--- src/rtl/mem_access.sv ---
// mem_access: memory-access pipeline stage downstream of execute.
//
// Purpose:
//   Non-memory bundles pass to writeback through one register stage.
//   Loads and stores issue one outstanding request on a valid/ready bus,
//   wait for the response, align/extend load data and present exactly one
//   writeback beat per instruction. Misaligned or illegal accesses skip the
//   bus and produce a faulting beat in the next cycle.
//
// Ports:
//   clk, rst             clock, synchronous active-high reset
//   in_*                 execute bundle (valid/ready handshake)
//   bus_req_*            word-aligned request (valid/ready handshake)
//   bus_rsp_*            response, exactly one per request
//   out_*                writeback beat (valid/ready handshake)
//
// Build option:
//   MEM_ACCESS_STATS_EN  adds saturating 32-bit counters stat_loads,
//                        stat_stores and stat_stall_cycles.
//
// States:
//   state  | meaning
//   IDLE   | can accept a bundle when the output slot is free or draining
//   REQ    | bus request presented, held stable until bus_req_ready
//   WAIT   | request accepted, waiting for bus_rsp_valid
module mem_access #(
  parameter int REG_WIDTH = 32,
  parameter int HART_W    = 1
) (
  input  logic                 clk,
  input  logic                 rst,
  input  logic                 in_valid,
  output logic                 in_ready,
  input  logic [HART_W-1:0]    in_hart_sel,
  input  logic                 in_mem_rd_en,
  input  logic                 in_mem_wr_en,
  input  logic [3:0]           in_mem_wr_ben,
  input  logic                 in_reg_wr_en,
  input  logic [1:0]           in_reg_wr_size,
  input  logic                 in_reg_wr_sign_ext,
  input  logic [4:0]           in_reg_wr_addr,
  input  logic [REG_WIDTH-1:0] in_lane_j,
  input  logic [REG_WIDTH-1:0] in_lane_k,
  output logic                 bus_req_valid,
  input  logic                 bus_req_ready,
  output logic [REG_WIDTH-1:0] bus_req_addr,
  output logic                 bus_req_we,
  output logic [3:0]           bus_req_ben,
  output logic [REG_WIDTH-1:0] bus_req_wdata,
  input  logic                 bus_rsp_valid,
  input  logic [REG_WIDTH-1:0] bus_rsp_rdata,
  input  logic                 bus_rsp_err,
  output logic                 out_valid,
  input  logic                 out_ready,
  output logic [HART_W-1:0]    out_hart_sel,
  output logic                 out_reg_wr_en,
  output logic [4:0]           out_reg_wr_addr,
  output logic [REG_WIDTH-1:0] out_reg_wr_data,
`ifdef MEM_ACCESS_STATS_EN
  output logic [31:0]          stat_loads,
  output logic [31:0]          stat_stores,
  output logic [31:0]          stat_stall_cycles,
`endif
  output logic                 out_fault
);

  if (REG_WIDTH != 32) begin : g_width_check
    $error("mem_access: only REG_WIDTH == 32 is supported");
  end

  typedef enum logic [1:0] {
    S_IDLE = 2'd0,
    S_REQ  = 2'd1,
    S_WAIT = 2'd2
  } state_t;

  state_t state, state_nxt;

  logic [1:0] off;
  logic       is_mem;
  logic       accept;
  logic [2:0] acc_bytes;
  logic       misaligned;
  logic       illegal;
  logic       fault_in;
  logic       rsp_done;

  // Context of the in-flight memory instruction.
  logic [HART_W-1:0] req_hart;
  logic              req_is_load;
  logic [1:0]        req_size;
  logic              req_sext;
  logic [1:0]        req_off;
  logic              req_wr_en;
  logic [4:0]        req_wr_addr;

  logic [REG_WIDTH-1:0] rsp_shifted;
  logic [REG_WIDTH-1:0] load_data;

  assign off      = in_lane_k[1:0];
  assign is_mem   = in_mem_rd_en | in_mem_wr_en;
  assign in_ready = ~rst & (state == S_IDLE) & (~out_valid | out_ready);
  assign accept   = in_valid & in_ready;
  assign rsp_done = (state == S_WAIT) & bus_rsp_valid;
  assign bus_req_valid = (state == S_REQ);

  // Access size in bytes; 0 marks an illegal size/byte-enable code.
  always_comb begin
    acc_bytes = 3'd0;
    if (in_mem_rd_en) begin
      case (in_reg_wr_size)
        2'd0:    acc_bytes = 3'd1;
        2'd1:    acc_bytes = 3'd2;
        2'd2:    acc_bytes = 3'd4;
        default: acc_bytes = 3'd0;
      endcase
    end else begin
      case (in_mem_wr_ben)
        4'b0001: acc_bytes = 3'd1;
        4'b0011: acc_bytes = 3'd2;
        4'b1111: acc_bytes = 3'd4;
        default: acc_bytes = 3'd0;
      endcase
    end
  end

  assign misaligned = ((acc_bytes == 3'd2) & off[0]) | ((acc_bytes == 3'd4) & (off != 2'd0));
  assign illegal    = (in_mem_rd_en & in_mem_wr_en) | (acc_bytes == 3'd0);
  assign fault_in   = is_mem & (misaligned | illegal);

  always_ff @(posedge clk) begin
    if (rst) state <= S_IDLE;
    else     state <= state_nxt;
  end

  always_comb begin
    state_nxt = state;
    case (state)
      S_IDLE:  if (accept & is_mem & ~fault_in) state_nxt = S_REQ;
      S_REQ:   if (bus_req_ready) state_nxt = S_WAIT;
      S_WAIT:  if (bus_rsp_valid) state_nxt = S_IDLE;
      default: state_nxt = S_IDLE;
    endcase
  end

  assign rsp_shifted = bus_rsp_rdata >> {req_off, 3'b000};

  always_comb begin
    load_data = rsp_shifted;
    case (req_size)
      2'd0:    load_data = {{(REG_WIDTH-8){req_sext & rsp_shifted[7]}}, rsp_shifted[7:0]};
      2'd1:    load_data = {{(REG_WIDTH-16){req_sext & rsp_shifted[15]}}, rsp_shifted[15:0]};
      default: load_data = rsp_shifted;
    endcase
  end

  always_ff @(posedge clk) begin
    if (rst) begin
      req_hart        <= '0;
      req_is_load     <= 1'b0;
      req_size        <= 2'd0;
      req_sext        <= 1'b0;
      req_off         <= 2'd0;
      req_wr_en       <= 1'b0;
      req_wr_addr     <= 5'd0;
      bus_req_addr    <= '0;
      bus_req_we      <= 1'b0;
      bus_req_ben     <= 4'd0;
      bus_req_wdata   <= '0;
      out_valid       <= 1'b0;
      out_hart_sel    <= '0;
      out_reg_wr_en   <= 1'b0;
      out_reg_wr_addr <= 5'd0;
      out_reg_wr_data <= '0;
      out_fault       <= 1'b0;
    end else begin
      if (out_valid & out_ready) out_valid <= 1'b0;

      if (accept & is_mem & ~fault_in) begin
        req_hart      <= in_hart_sel;
        req_is_load   <= in_mem_rd_en;
        req_size      <= in_reg_wr_size;
        req_sext      <= in_reg_wr_sign_ext;
        req_off       <= off;
        req_wr_en     <= in_reg_wr_en;
        req_wr_addr   <= in_reg_wr_addr;
        bus_req_addr  <= {in_lane_k[REG_WIDTH-1:2], 2'b00};
        bus_req_we    <= in_mem_wr_en;
        bus_req_ben   <= in_mem_wr_en ? (in_mem_wr_ben << off) : 4'b1111;
        bus_req_wdata <= in_mem_wr_en ? (in_lane_j << {off, 3'b000}) : '0;
      end

      // Non-memory and faulting bundles complete directly from the accept.
      if (accept & (~is_mem | fault_in)) begin
        out_valid       <= 1'b1;
        out_hart_sel    <= in_hart_sel;
        out_reg_wr_en   <= in_reg_wr_en & ~fault_in;
        out_reg_wr_addr <= in_reg_wr_addr;
        out_reg_wr_data <= fault_in ? '0 : in_lane_k;
        out_fault       <= fault_in;
      end

      // The output slot is guaranteed free here: nothing is accepted in REQ/WAIT.
      if (rsp_done) begin
        out_valid       <= 1'b1;
        out_hart_sel    <= req_hart;
        out_reg_wr_en   <= req_is_load & req_wr_en & ~bus_rsp_err;
        out_reg_wr_addr <= req_wr_addr;
        out_reg_wr_data <= (req_is_load & ~bus_rsp_err) ? load_data : '0;
        out_fault       <= bus_rsp_err;
      end
    end
  end

`ifdef MEM_ACCESS_STATS_EN
  always_ff @(posedge clk) begin
    if (rst) begin
      stat_loads        <= 32'd0;
      stat_stores       <= 32'd0;
      stat_stall_cycles <= 32'd0;
    end else begin
      if (rsp_done & ~bus_rsp_err & req_is_load & (stat_loads != 32'hFFFF_FFFF))
        stat_loads <= stat_loads + 32'd1;
      if (rsp_done & ~bus_rsp_err & ~req_is_load & (stat_stores != 32'hFFFF_FFFF))
        stat_stores <= stat_stores + 32'd1;
      if (in_valid & ~in_ready & (stat_stall_cycles != 32'hFFFF_FFFF))
        stat_stall_cycles <= stat_stall_cycles + 32'd1;
    end
  end
`endif

endmodule

--- config.mk ---
export PLATFORM = asap7
export DESIGN_NAME = mem_access
export DESIGN_NICKNAME = d
export VERILOG_FILES = /design/src/rtl/mem_access.sv
export SDC_FILE = /design/constraint.sdc
export NUM_CORES = 1
export LEC_CHECK = 0
export ABC_AREA = 1
export ABC_CLOCK_PERIOD_IN_PS = 830
export BUFFER_PORTS_ARGS = -buffer_cell BUFx2_ASAP7_75t_R
export CORE_MARGIN = 1.2
export CORE_UTILIZATION = 40
export CORNER = TC
export CTS_CLUSTER_DIAMETER = 5
export DETAILED_ROUTE_END_ITERATION = 6
export PLACE_DENSITY_LB_ADDON = 0.1
export REMOVE_ABC_BUFFERS = 1
export SYNTH_ARGS = -nofsm -noshare
export SYNTH_HDL_FRONTEND = slang
export SYNTH_SLANG_ARGS = --single-unit
--- constraint.sdc ---
# times in ps, capacitances in fF
create_clock -name clk -period 830 [get_ports clk]
set_clock_uncertainty 20 [all_clocks]
set_input_delay 166 -clock clk [delete_from_list [all_inputs] [get_ports clk]]
set_output_delay 166 -clock clk [all_outputs]
set_load 2 [all_outputs]
==> results of run 1 <==
-- final timing paths --
kind | from | end | slack (ps) | cells after the start
setup / recovery | in_lane_k[1] | out_reg_wr_addr[2] | 264 | 9
setup reg to reg | state[1] | out_reg_wr_data[21] | 344 | 8
hold reg to reg | bus_req_addr[25] | bus_req_addr[25] | 33 | 1
hold / removal | bus_req_addr[25] | bus_req_addr[25] | 33 | 1
-- per-stage QoR --
stage / hold WS (ps) / instances / cell area (sq um)
finish: 32.8 / 1431 / 143
global route: 34.8 / 1431 / 143
CTS: 33.4 / 1430 / 143
detailed placement: 33.3 / 1398 / 138
global placement: 32.8 / 1398 / 138
floorplan: 31.6 / 1030 / 116
-- flip-flops by register name (all words and copies together), names as in the netlist, 2 cells and up --
name             flops
bus_req_wdata       32
out_reg_wr_data     32
bus_req_addr        30
out_reg_wr_addr      5
req_wr_addr          5
bus_req_ben          4
req_off              2
req_size             2
state                2
-- cells by family (layout without fill, tap and decap cells) --
logic type      after synthesis  count (layout)
compound gates              329             329
buf+inv                     268             460
simple gates                389             389
flops                       123             123
other cells                   1               2
-- placed cells by master, fill, tap and decap left out, drive strengths merged --
master / netlist / final
AND2: 34 / 34
OA22: 7 / 7
TIELO: 1 / 2
AND3: 18 / 18
OR3: 4 / 4
NAND3: 2 / 2
AOI211: 7 / 7
AO21: 97 / 97
OA21: 16 / 16
AOI21: 75 / 75
INV: 187 / 196
DFFHQN: 123 / 123
NOR3: 17 / 17
BUF: 81 / 264
NOR2: 200 / 200
OR2: 2 / 2
OA211: 17 / 17
OAI21: 110 / 110
NAND2: 112 / 112
-- per-layer routing --
metal,track usage [%],vias up
M1,-,3831
M5,4.57,6
M6,0,0
M3,15.6,478
M2,21.6,4867
M7,0,-
M4,3.76,159
-- power breakdown --
part | leakage (nW) | switching (W) | internal (W)
Clock | 8.37 | 0.0000838 | 0.000128
Sequential | 27.3 | 0.00000452 | 0.000190
Combinational | 88.7 | 0.0000684 | 0.0000485
Total | 124 | 0.000157 | 0.000367
-- critical path, stage by stage --
cell,delay [ps]
BUFx2,58
INVx2,58
AND3x1,32
OAI21x1,58
AOI21x1,40
OAI21x1,47
BUFx3,80
NOR2x1,31
NOR2x1,15
-- final cells by class --
class,instances,area (sq um)
fillers,1743,158
flip-flops and latches,123,35.9
inverters,187,8.30
repair buffers,241,18.1
clock buffers,23,4.88
tie cells,2,0.0875
multi-input cells,718,71.6
well taps,128,3.73
clock inverters,9,0.846
==> summary.md, run 1 <==
| Metric | Value |
|---|---|
| Vias in the first global route | `8751` |
| WL M3 | `1220 microns` |
| Share of layout cells above drive strength 1 | `27.6%` |
| Initial Util | `40.7%` |
| Crit path DAT | `612 ps` |
| First-iteration detailed-routing DRC count | `129` |
| Row cnt | `64` |
| Hold WC Path Type | `flop to flop` |
| Longest Clk Path Bufs | `2` |
| Routed Antenna Nets | `0` |
| Largest family of logic cells by synthesized area | `compound AO/OA/AOI/OAI gates` |
| Relative slew slack | `24.7%` |
| Area Growth Syn to Fin | `16.9%` |
| Req. time, crit path | `876 ps` |
| Post-CTS setup buffer count | `0` |
| Min Tclk post-route | `566 ps` |
| Total chip power | `0.000523 W` |
| Core box area | `301 sq um` |
| Final net count | `1409` |
| WL final | `3000 microns` |
| Flops & latches, synth | `123` |
| CTS H-Tree Depth | `4` |
| DRC Markers | `0` |
| DIE WIDTH | `19.9 microns` |
| Die ar. | `397 sq um` |
| Max-cap violations | `0` |
| Resized Gates After CTS | `0` |
| CTS Root Cell | `BUFx4` |
| Congestion Overflow GR | `0` |
| Area share of the largest cell type after synthesis | `29.2%` |
| Area share of xor/xnor cells in the synthesized design | `0%` |
| Chip Height | `19.9 microns` |
| Slew @ Worst Pin | `241 ps` |
| Via-per-instance ratio | `6.53` |
| Per-cell routed wire length | `2.09 microns` |
| Hold buffers post-CTS | `0` |
| Final period util | `68.2%` |
| Kind of critical path | `input pin to flop` |
| LEAKAGE | `124 nW` |
| I/O Pins | `231` |
| Crit path capture type | `flop` |
| Synth cell count leaders | `NOR2x1, INVx1, DFFHQNx1` |
| Initial DRT Pass Iterations | `4` |
| Antenna cell count | `0` |
| Final WS setup | `264 ps` |
| Post-synthesis sequential area ratio | `29.2%` |
| Wire length on M4 | `278 microns` |
| CTS Buf Count | `17` |
| # clock sinks | `123` |
| Startpoint types | `input pin` |
| Run status | `finished clean` |
| Max IR drop VDD | `0.00132 V` |
| RSZ-0062 raised after global routing | `false` |
| Top post-synthesis cells by area | `DFFHQNx1, NOR2x1, OAI21x1, NAND2x1, AOI21x1` |
| Vias | `9341` |
| Final number of setup-violating endpoints | `0` |
| Overall routing resource usage | `9.21%` |
| Final Max Tran Viols | `0` |
| Fin. Hold Viols | `0` |
| Post-Syn Area per Cell | `0.111 sq um` |
| DRT M2 WL | `1260 microns` |
| Setup slack at placement | `183 ps` |
| Synth Instances | `1110` |
| Final Util | `47.6%` |
| Largest net degree at the start of global routing | `60` |
| Compound-Gate Fraction of Synth Area | `29.3%` |
| Power per cell area | `3650 nW/um^2` |
| Most frequent cell after synthesis | `NOR2x1` |
| Setup TNS | `0 ps` |
| First-pass GRT wire length | `4560 microns` |
| Mapped Area | `123 sq um` |
| Adder-cell share of the synthesized area | `0%` |
| Max Clock Freq | `1770 MHz` |
| Yosys warns | `1` |
| Top_reg_cell synth | `DFFHQNx1` |
| CTS tree | `done` |
| IO buf count | `228` |
| Clock Latency Late Sink | `85 ps` |
| Yosys top cell by area | `DFFHQNx1` |
| Post-synth ARST share | `0%` |
| Largest fanout on the critical path | `34` |
| Clock-pin slew on the worst setup and hold paths | `15 ps` |
| Synth unique cells | `28` |
| Simple-gate portion of the synthesized area | `29.1%` |
| Final GP Congestion | `0.538` |
| Detailed Place HPWL | `2200 microns` |
Power figures use the tool's default switching activity.
==> inputs of run 2 (changes only) <==
--- a/config.mk
+++ b/config.mk
@@ -6,7 +6,7 @@
 export NUM_CORES = 1
 export LEC_CHECK = 0
 export ABC_AREA = 1
-export ABC_CLOCK_PERIOD_IN_PS = 830
+export ABC_CLOCK_PERIOD_IN_PS = 542
 export BUFFER_PORTS_ARGS = -buffer_cell BUFx2_ASAP7_75t_R
 export CORE_MARGIN = 1.2
 export CORE_UTILIZATION = 40
==> constraint.sdc (replaced) <==
# times in ps, capacitances in fF
create_clock -name clk -period 542 [get_ports clk]
set_clock_uncertainty 20 [all_clocks]
set_input_delay 108.4 -clock clk [delete_from_list [all_inputs] [get_ports clk]]
set_output_delay 108.4 -clock clk [all_outputs]
set_load 2 [all_outputs]
==> run 2 against run 1 <==
  * Core utilization is 0.70 points higher
  * Hold slack worse by 4.9 ps
  * Sequential power up 53%
  * Clock-buffer cell count rose by 1
  * Sequential share of layout area fell by 0.36 points
  * Critical path depth down 2
  * Largest cell class unchanged
  * Design area rose by 1.5%
  * Power grew 60%
  * Clock power increased by 68%
  * Die area did not move
  * First-iteration DRC count down 5.4%
  * Register-to-register slack got worse by 230 ps
  * Critical endpoint is now out_reg_wr_data[18]
==> summary.md, run 2 (same netlist as run 1, synthesis figures left out) <==
| Metric | Value |
|---|---|
| Seq pwr share | `35.5% (-1.6 points)` |
| Core box area | `301 sq um (unchanged)` |
| Final period util | `78.2%` |
| Most frequent cells in the layout | `BUFx2, NOR2x1, INVx1, DFFHQNx1` |
| Row cnt | `64 (unchanged)` |
| Routed Antenna Nets | `0 (unchanged)` |
| Die ar. | `397 sq um (unchanged)` |
| Max Clock Freq | `2360 MHz` |
| Final GP Congestion | `0.539 (+0.22%)` |
| Slew @ Worst Pin | `231 ps (-9.43 ps)` |
| First-iteration detailed-routing DRC count | `122 (-5.4%)` |
| Congestion Overflow GR | `0 (unchanged)` |
| Final number of setup-violating endpoints | `0 (unchanged)` |
| Power per cell area | `5740 nW/um^2 (+57%)` |
| Antenna cell count | `0 (unchanged)` |
| Setup TNS | `0 ps (unchanged)` |
| Relative slew slack | `27.7% (+2.9 points)` |
| Kind of critical path | `flop to flop` |
| Per-cell routed wire length | `2.10 microns (+0.28%)` |
| Net Sw Frac | `28.8% (-1.1 points)` |
| WL final | `3040 microns (+1.3%)` |
| Min Tclk post-route | `424 ps` |
| Startpoint types | `flop` |
| Switch Pwr | `0.000241 W (+54%)` |
| Final net count | `1424 (+1.1%)` |
| IO buf count | `228 (unchanged)` |
| Post-CTS setup buffer count | `0 (unchanged)` |
| Clock-pin slew on the worst setup and hold paths | `17 ps (+3 ps)` |
| Initial DRT Pass Iterations | `3 (-1)` |
| Cell Chain, Critical Path | `INVx1, AOI21x1, NOR2x1, NOR3x1, OAI21x1, NOR2x1, NOR2x1` |
| Crit path capture type | `flop` |
| Internal power | `0.000594 W (+62%)` |
| Vias in the first global route | `9002 (+2.9%)` |
| Area Growth Syn to Fin | `18.6%` |
| Comb power frac | `21.8% (-0.5 points)` |
| Chip Height | `19.9 microns (unchanged)` |
| I/O Pins | `231 (unchanged)` |
| Longest Clk Path Bufs | `2 (unchanged)` |
| Grt M2 use | `21.9% (+0.29 points)` |
| Critical-path cell with the highest stage delay | `INVx1` |
| Max incr delay on CP | `139 ps (+60 ps)` |
| Share of layout cells above drive strength 1 | `28.4% (+0.82 points)` |
| Via-per-instance ratio | `6.51 (-0.25%)` |
| Hold WC Path Type | `input pin to flop` |
| Final Max Tran Viols | `0 (unchanged)` |
| Crit path DAT | `474 ps (-138 ps)` |
| Regs by FF count | `bus_req_wdata: 32 flops, out_reg_wr_data: 32 flops, bus_req_addr: 30 flops` |
| Largest fanout on the critical path | `23 (-32%)` |
| Vias | `9415 (+0.79%)` |
| Most Crowded Layer GR | `M2` |
| Initial Util | `40.7% (unchanged)` |
| Clock share of power | `42.7% (+2.2 points)` |
| Cell family with most CP delay | `buffers and inverters` |
| Req. time, crit path | `592 ps (-284 ps)` |
| DRT M2 WL | `1270 microns (+0.63%)` |
| CTS tree | `done` |
| Run status | `finished clean` |
| Max-cap violations | `0 (unchanged)` |
| LEAKAGE | `128 nW (+3.1%)` |
| WL M3 | `1310 microns (+7.0%)` |
| First-pass GRT wire length | `4620 microns (+1.3%)` |
| DIE WIDTH | `19.9 microns (unchanged)` |
| Resized Gates After CTS | `0 (unchanged)` |
| Overall routing resource usage | `9.38% (+0.17 points)` |
| Filler instances | `1828 (+4.9%)` |
| M3 GRT Util | `17.3% (+1.6 points)` |
| GR Util M4 | `3.32% (-0.44 points)` |
| # clock sinks | `123 (unchanged)` |
| CTS Buf Count | `17 (unchanged)` |
| Hold buffers post-CTS | `0 (unchanged)` |
| Clock Latency Late Sink | `85 ps (about the same)` |
| RSZ-0062 raised after global routing | `false` |
| CTS Root Cell | `BUFx4` |
| Max IR drop VDD | `0.00207 V (+57%)` |
| Fin. Hold Viols | `0 (unchanged)` |
| Commonest non-fill, non-tap cell in the layout | `BUFx2` |
| Worst path bufs/invs | `1 (-2)` |
| CTS H-Tree Depth | `4 (unchanged)` |
| Most used cell along the critical path | `NOR2x1` |
| Fin Hold WS | `28.0 ps (-4.86 ps)` |
| Largest net degree at the start of global routing | `53 (-12%)` |
| Wire length on M4 | `277 microns (-0.36%)` |
| DRC Markers | `0 (unchanged)` |
| Detailed Place HPWL | `2270 microns (+3.1%)` |
run 2: worst reg2reg max path: cells and delay by family, from the launching register on:
| family | cells | stage delay (ps) |
|---|---|---|
| buffers and inverters | 1 | 141 |
| DFF | 1 | 108 |
| and+or+nand+nor | 4 | 73 |
| AOI/OAI and AO/OA | 2 | 66 |
run 2: per-stage QoR:
| stage | area, sq um | cells | util [%] | total power [W] | worst slack [ps] |
|---|---|---|---|---|---|
| 6_report | 146 | 1446 | 48.3 | 0.000835 | 118 |
| 5_1_grt | 146 | 1446 | 48.3 | 0.000860 | 99.9 |
| 4_1_cts | 146 | 1446 | 48.3 | 0.000841 | 121 |
| 3_5_place_dp | 139 | 1414 | 46.2 | 0.000488 | 113 |
| 3_3_place_gp | 139 | 1412 | 46.1 | 0.000488 | 113 |
| 2_1_floorplan | 116 | 1030 | - | 0.000434 | -80.8 |
run 2: layout make-up:
class                   count  area (sq um)  share of cell area (%)
clock inverters             8         0.714                   0.491
multi-input cells         718          71.6                    49.2
flip-flops and latches    123          35.9                    24.6
repair buffers            256          19.6                    13.5
inverters                 187          8.30                    5.70
tie cells                   2        0.0875                  0.0601
clock buffers              24          5.64                    3.88
well taps                 128          3.73                    2.56
run 2: final timing paths:
check | start | endpoint | slack, ps | cells past startpoint
worst max-delay path | req_off[0] | out_reg_wr_data[18] | 118 | 7
worst min-delay path | in_lane_k[20] | bus_req_addr[20] | 28 | 3
worst max register to register | req_off[0] | out_reg_wr_data[18] | 118 | 7
worst min register to register | req_wr_en | req_wr_en | 33 | 1
run 2: power groups by stage:
stage | Sequential (W) | Combinational [W] | Clock [W]
after detailed placement | 0.000305 | 0.000183 | 0
after global placement | 0.000305 | 0.000183 | 0
after global routing | 0.000297 | 0.000193 | 0.000370
after CTS | 0.000297 | 0.000184 | 0.000361
final | 0.000297 | 0.000182 | 0.000357
after floorplan | 0.000306 | 0.000128 | 0
run 2: layer usage:
layer  part of all wire [%]  vias to the layer above
M1                        -                     3861
M4                      9.1                      155
M3                       43                      450
M7                        0                        -
M2                       42                     4949
M5                      5.9                        0
M6                        0                        0
==> inputs of run 3 (changes only) <==
--- a/config.mk
+++ b/config.mk
@@ -6,7 +6,7 @@
 export NUM_CORES = 1
 export LEC_CHECK = 0
 export ABC_AREA = 1
-export ABC_CLOCK_PERIOD_IN_PS = 542
+export ABC_CLOCK_PERIOD_IN_PS = 370
 export BUFFER_PORTS_ARGS = -buffer_cell BUFx2_ASAP7_75t_R
 export CORE_MARGIN = 1.2
 export CORE_UTILIZATION = 40
==> constraint.sdc (replaced) <==
# times in ps, capacitances in fF
create_clock -name clk -period 370 [get_ports clk]
set_clock_uncertainty 20 [all_clocks]
set_input_delay 74 -clock clk [delete_from_list [all_inputs] [get_ports clk]]
set_output_delay 74 -clock clk [all_outputs]
set_load 2 [all_outputs]
==> run 3 against run 2 <==
  * First-iteration DRC count increased by 3.3%
  * Global-route usage shrank 0.098 points
  * Sequential power increased by 46%
  * Power grew 43%
  * Critical endpoint is now out_reg_wr_data[1]
  * Largest cell class unchanged
  * Final cell count rose by 1.9%
  * Critical path type unchanged
  * Via count decreased by 0.84%
  * Flip-flop and latch count stayed put
  * Clock-buffer cell count did not move
  * Register-to-register slack lost 85 ps
  * Critical path depth stayed put
==> summary.md, run 3 (same netlist as run 1, synthesis figures left out) <==
| Metric | Value |
|---|---|
| Row cnt | `64 (unchanged)` |
| Most frequent cells in the layout | `BUFx2, NOR2x1, INVx1, DFFHQNx1` |
| Cell Chain, Critical Path | `INVx1, AND3x1, AND3x1, INVx2, OAI21x1, NAND2x1, AOI21x1` |
| Initial Util | `40.7% (unchanged)` |
| Vias in the first global route | `8947 (-0.61%)` |
| Critical-path cell with the highest stage delay | `DFFHQNx1` |
| Min Tclk post-route | `337 ps (-86.9 ps)` |
| Startpoint types | `flop` |
| # clock sinks | `123 (unchanged)` |
| CTS tree | `done` |
| Hold WC Path Type | `input pin to flop` |
| Power per cell area | `8100 nW/um^2 (+41%)` |
| Per-cell routed wire length | `2.04 microns (-2.9%)` |
| CTS Root Cell | `BUFx4` |
| Overall routing resource usage | `9.28% (-0.098 points)` |
| I/O Pins | `231 (unchanged)` |
| Setup TNS | `0 ps (unchanged)` |
| CTS H-Tree Depth | `4 (unchanged)` |
| WL final | `3000 microns (-1.1%)` |
| Initial DRT Pass Iterations | `3 (unchanged)` |
| LEAKAGE | `131 nW (+2.0%)` |
| Slew @ Worst Pin | `199 ps (-32.0 ps)` |
| Run status | `finished clean` |
| Crit path capture type | `flop` |
| Largest fanout on the critical path | `24 (+4.3%)` |
| Resized Gates After CTS | `0 (unchanged)` |
| Final Util | `49.0% (+0.74 points)` |
| Chip Height | `19.9 microns (unchanged)` |
| Final period util | `91.1% (+13 points)` |
| Fin. Hold Viols | `0 (unchanged)` |
| Max Clock Freq | `2970 MHz (+26%)` |
| Max-cap violations | `0 (unchanged)` |
| Kind of critical path | `flop to flop` |
| Vias | `9336 (-0.84%)` |
| Max IR drop VDD | `0.00273 V (+32%)` |
| Final net count | `1451 (+1.9%)` |
| Core box area | `301 sq um (unchanged)` |
| Max incr delay on CP | `58 ps (-82 ps)` |
| DIE WIDTH | `19.9 microns (unchanged)` |
| Req. time, crit path | `415 ps (-177 ps)` |
| Clock-pin slew on the worst setup and hold paths | `16 ps (about the same)` |
| Commonest non-fill, non-tap cell in the layout | `BUFx2` |
| Share of layout cells above drive strength 1 | `29.8% (+1.4 points)` |
| Most used cell along the critical path | `AND3x1` |
| Die ar. | `397 sq um (unchanged)` |
| Via-per-instance ratio | `6.34 (-2.7%)` |
| Congestion Overflow GR | `0 (unchanged)` |
| First-iteration detailed-routing DRC count | `126 (+3.3%)` |
| Area Growth Syn to Fin | `20.4%` |
| First-pass GRT wire length | `4600 microns (-0.54%)` |
| Crit path DAT | `382 ps (-92 ps)` |
| Regs by FF count | `bus_req_wdata: 32 flops, out_reg_wr_data: 32 flops, bus_req_addr: 30 flops` |
| Final number of setup-violating endpoints | `0 (unchanged)` |
| Largest net degree at the start of global routing | `72 (+36%)` |
| Longest Clk Path Bufs | `2 (unchanged)` |
| DRC Markers | `0 (unchanged)` |
| R2R setup slack | `33 ps (-85 ps)` |
| Antenna cell count | `0 (unchanged)` |
| Routed Antenna Nets | `0 (unchanged)` |
| Clock Latency Late Sink | `84 ps (about the same)` |
| IO buf count | `228 (unchanged)` |
| CTS Buf Count | `17 (unchanged)` |
| Relative slew slack | `37.7% (+10 points)` |
| Final Max Tran Viols | `0 (unchanged)` |
| Final GP Congestion | `0.537 (-0.50%)` |
| RSZ-0062 raised after global routing | `false` |
| Detailed Place HPWL | `2270 microns (about the same)` |
==> run 3: changes by cell type in the layout (fill, tap and decap cells not counted), moves of 2 or more <==
cell | before | now
BUFx3 | 19 | 21
BUFx2 | 228 | 249
INVx3 | 4 | 2
BUFx6f | 9 | 15
==> run 3: layout make-up <==
type | instances | area (sq um)
Multi-Input combinational cell | 718 | 71.6
Clock inverter | 8 | 0.991
Sequential cell | 123 | 35.9
Clock buffer | 24 | 5.15
Tie cell | 2 | 0.0875
Inverter | 187 | 8.30
Tap cell | 128 | 3.73
Timing Repair Buffer | 283 | 22.0
Fill cell | 1718 | 154
==> run 3: stage by stage <==
| step | total power, W | hold slack, ps | instance area, sq um | setup WS, ps | std cells |
|---|---|---|---|---|---|
| 5_1_grt | 0.00123 | 2.59 | 148 | 21.2 | 1473 |
| 2_1_floorplan | 0.000635 | 31.6 | 116 | -218 | 1030 |
| 6_report | 0.00120 | 6.83 | 148 | 33.1 | 1473 |
| 3_3_place_gp | 0.000718 | 32.9 | 140 | 4.90 | 1422 |
| 3_5_place_dp | 0.000719 | 33.2 | 140 | 2.68 | 1422 |
| 4_1_cts | 0.00121 | 3.10 | 148 | 40.4 | 1473 |
==> run 3: metal layers <==
layer / routed length (microns) / vias up / GRT usage (%)
M2: 1240 / 4851 / 21.0
M1: - / 3915 / -
M4: 259 / 137 / 3.58
M6: 0 / 0 / 0
M7: 0 / - / 0
M5: 161 / 0 / 3.06
M3: 1340 / 433 / 17.7
==> run 3: power breakdown <==
| group | switching (W) | total [W] | internal [W] |
|---|---|---|---|
| Clock | 0.000187 | 0.000490 | 0.000303 |
| Combinational | 0.000157 | 0.000273 | 0.000115 |
| Sequential | 0.00000857 | 0.000434 | 0.000425 |
==> run 3: repair_timing <==
| action | in CTS | in global routing |
|---|---|---|
| hold endpoints to repair | 19 | 0 |
| hold buffers | 19 | 0 |
| setup buffers | 0 | 0 |
==> run 3: worst paths after layout <==
kind,startpoint,endpoint,cells past startpoint
setup / recovery,state[1],out_reg_wr_data[1],7
hold / removal,in_hart_sel,req_hart,4
setup reg to reg,state[1],out_reg_wr_data[1],7
hold reg to reg,bus_req_addr[22],bus_req_addr[22],1
==> run 3: critical path, delay by kind of cell (launching register included) <==
family,cells,cell delay [ps]
and+or+nand+nor,3,95
DFF,1,58
buffers and inverters,2,73
AOI/OAI and AO/OA,2,50
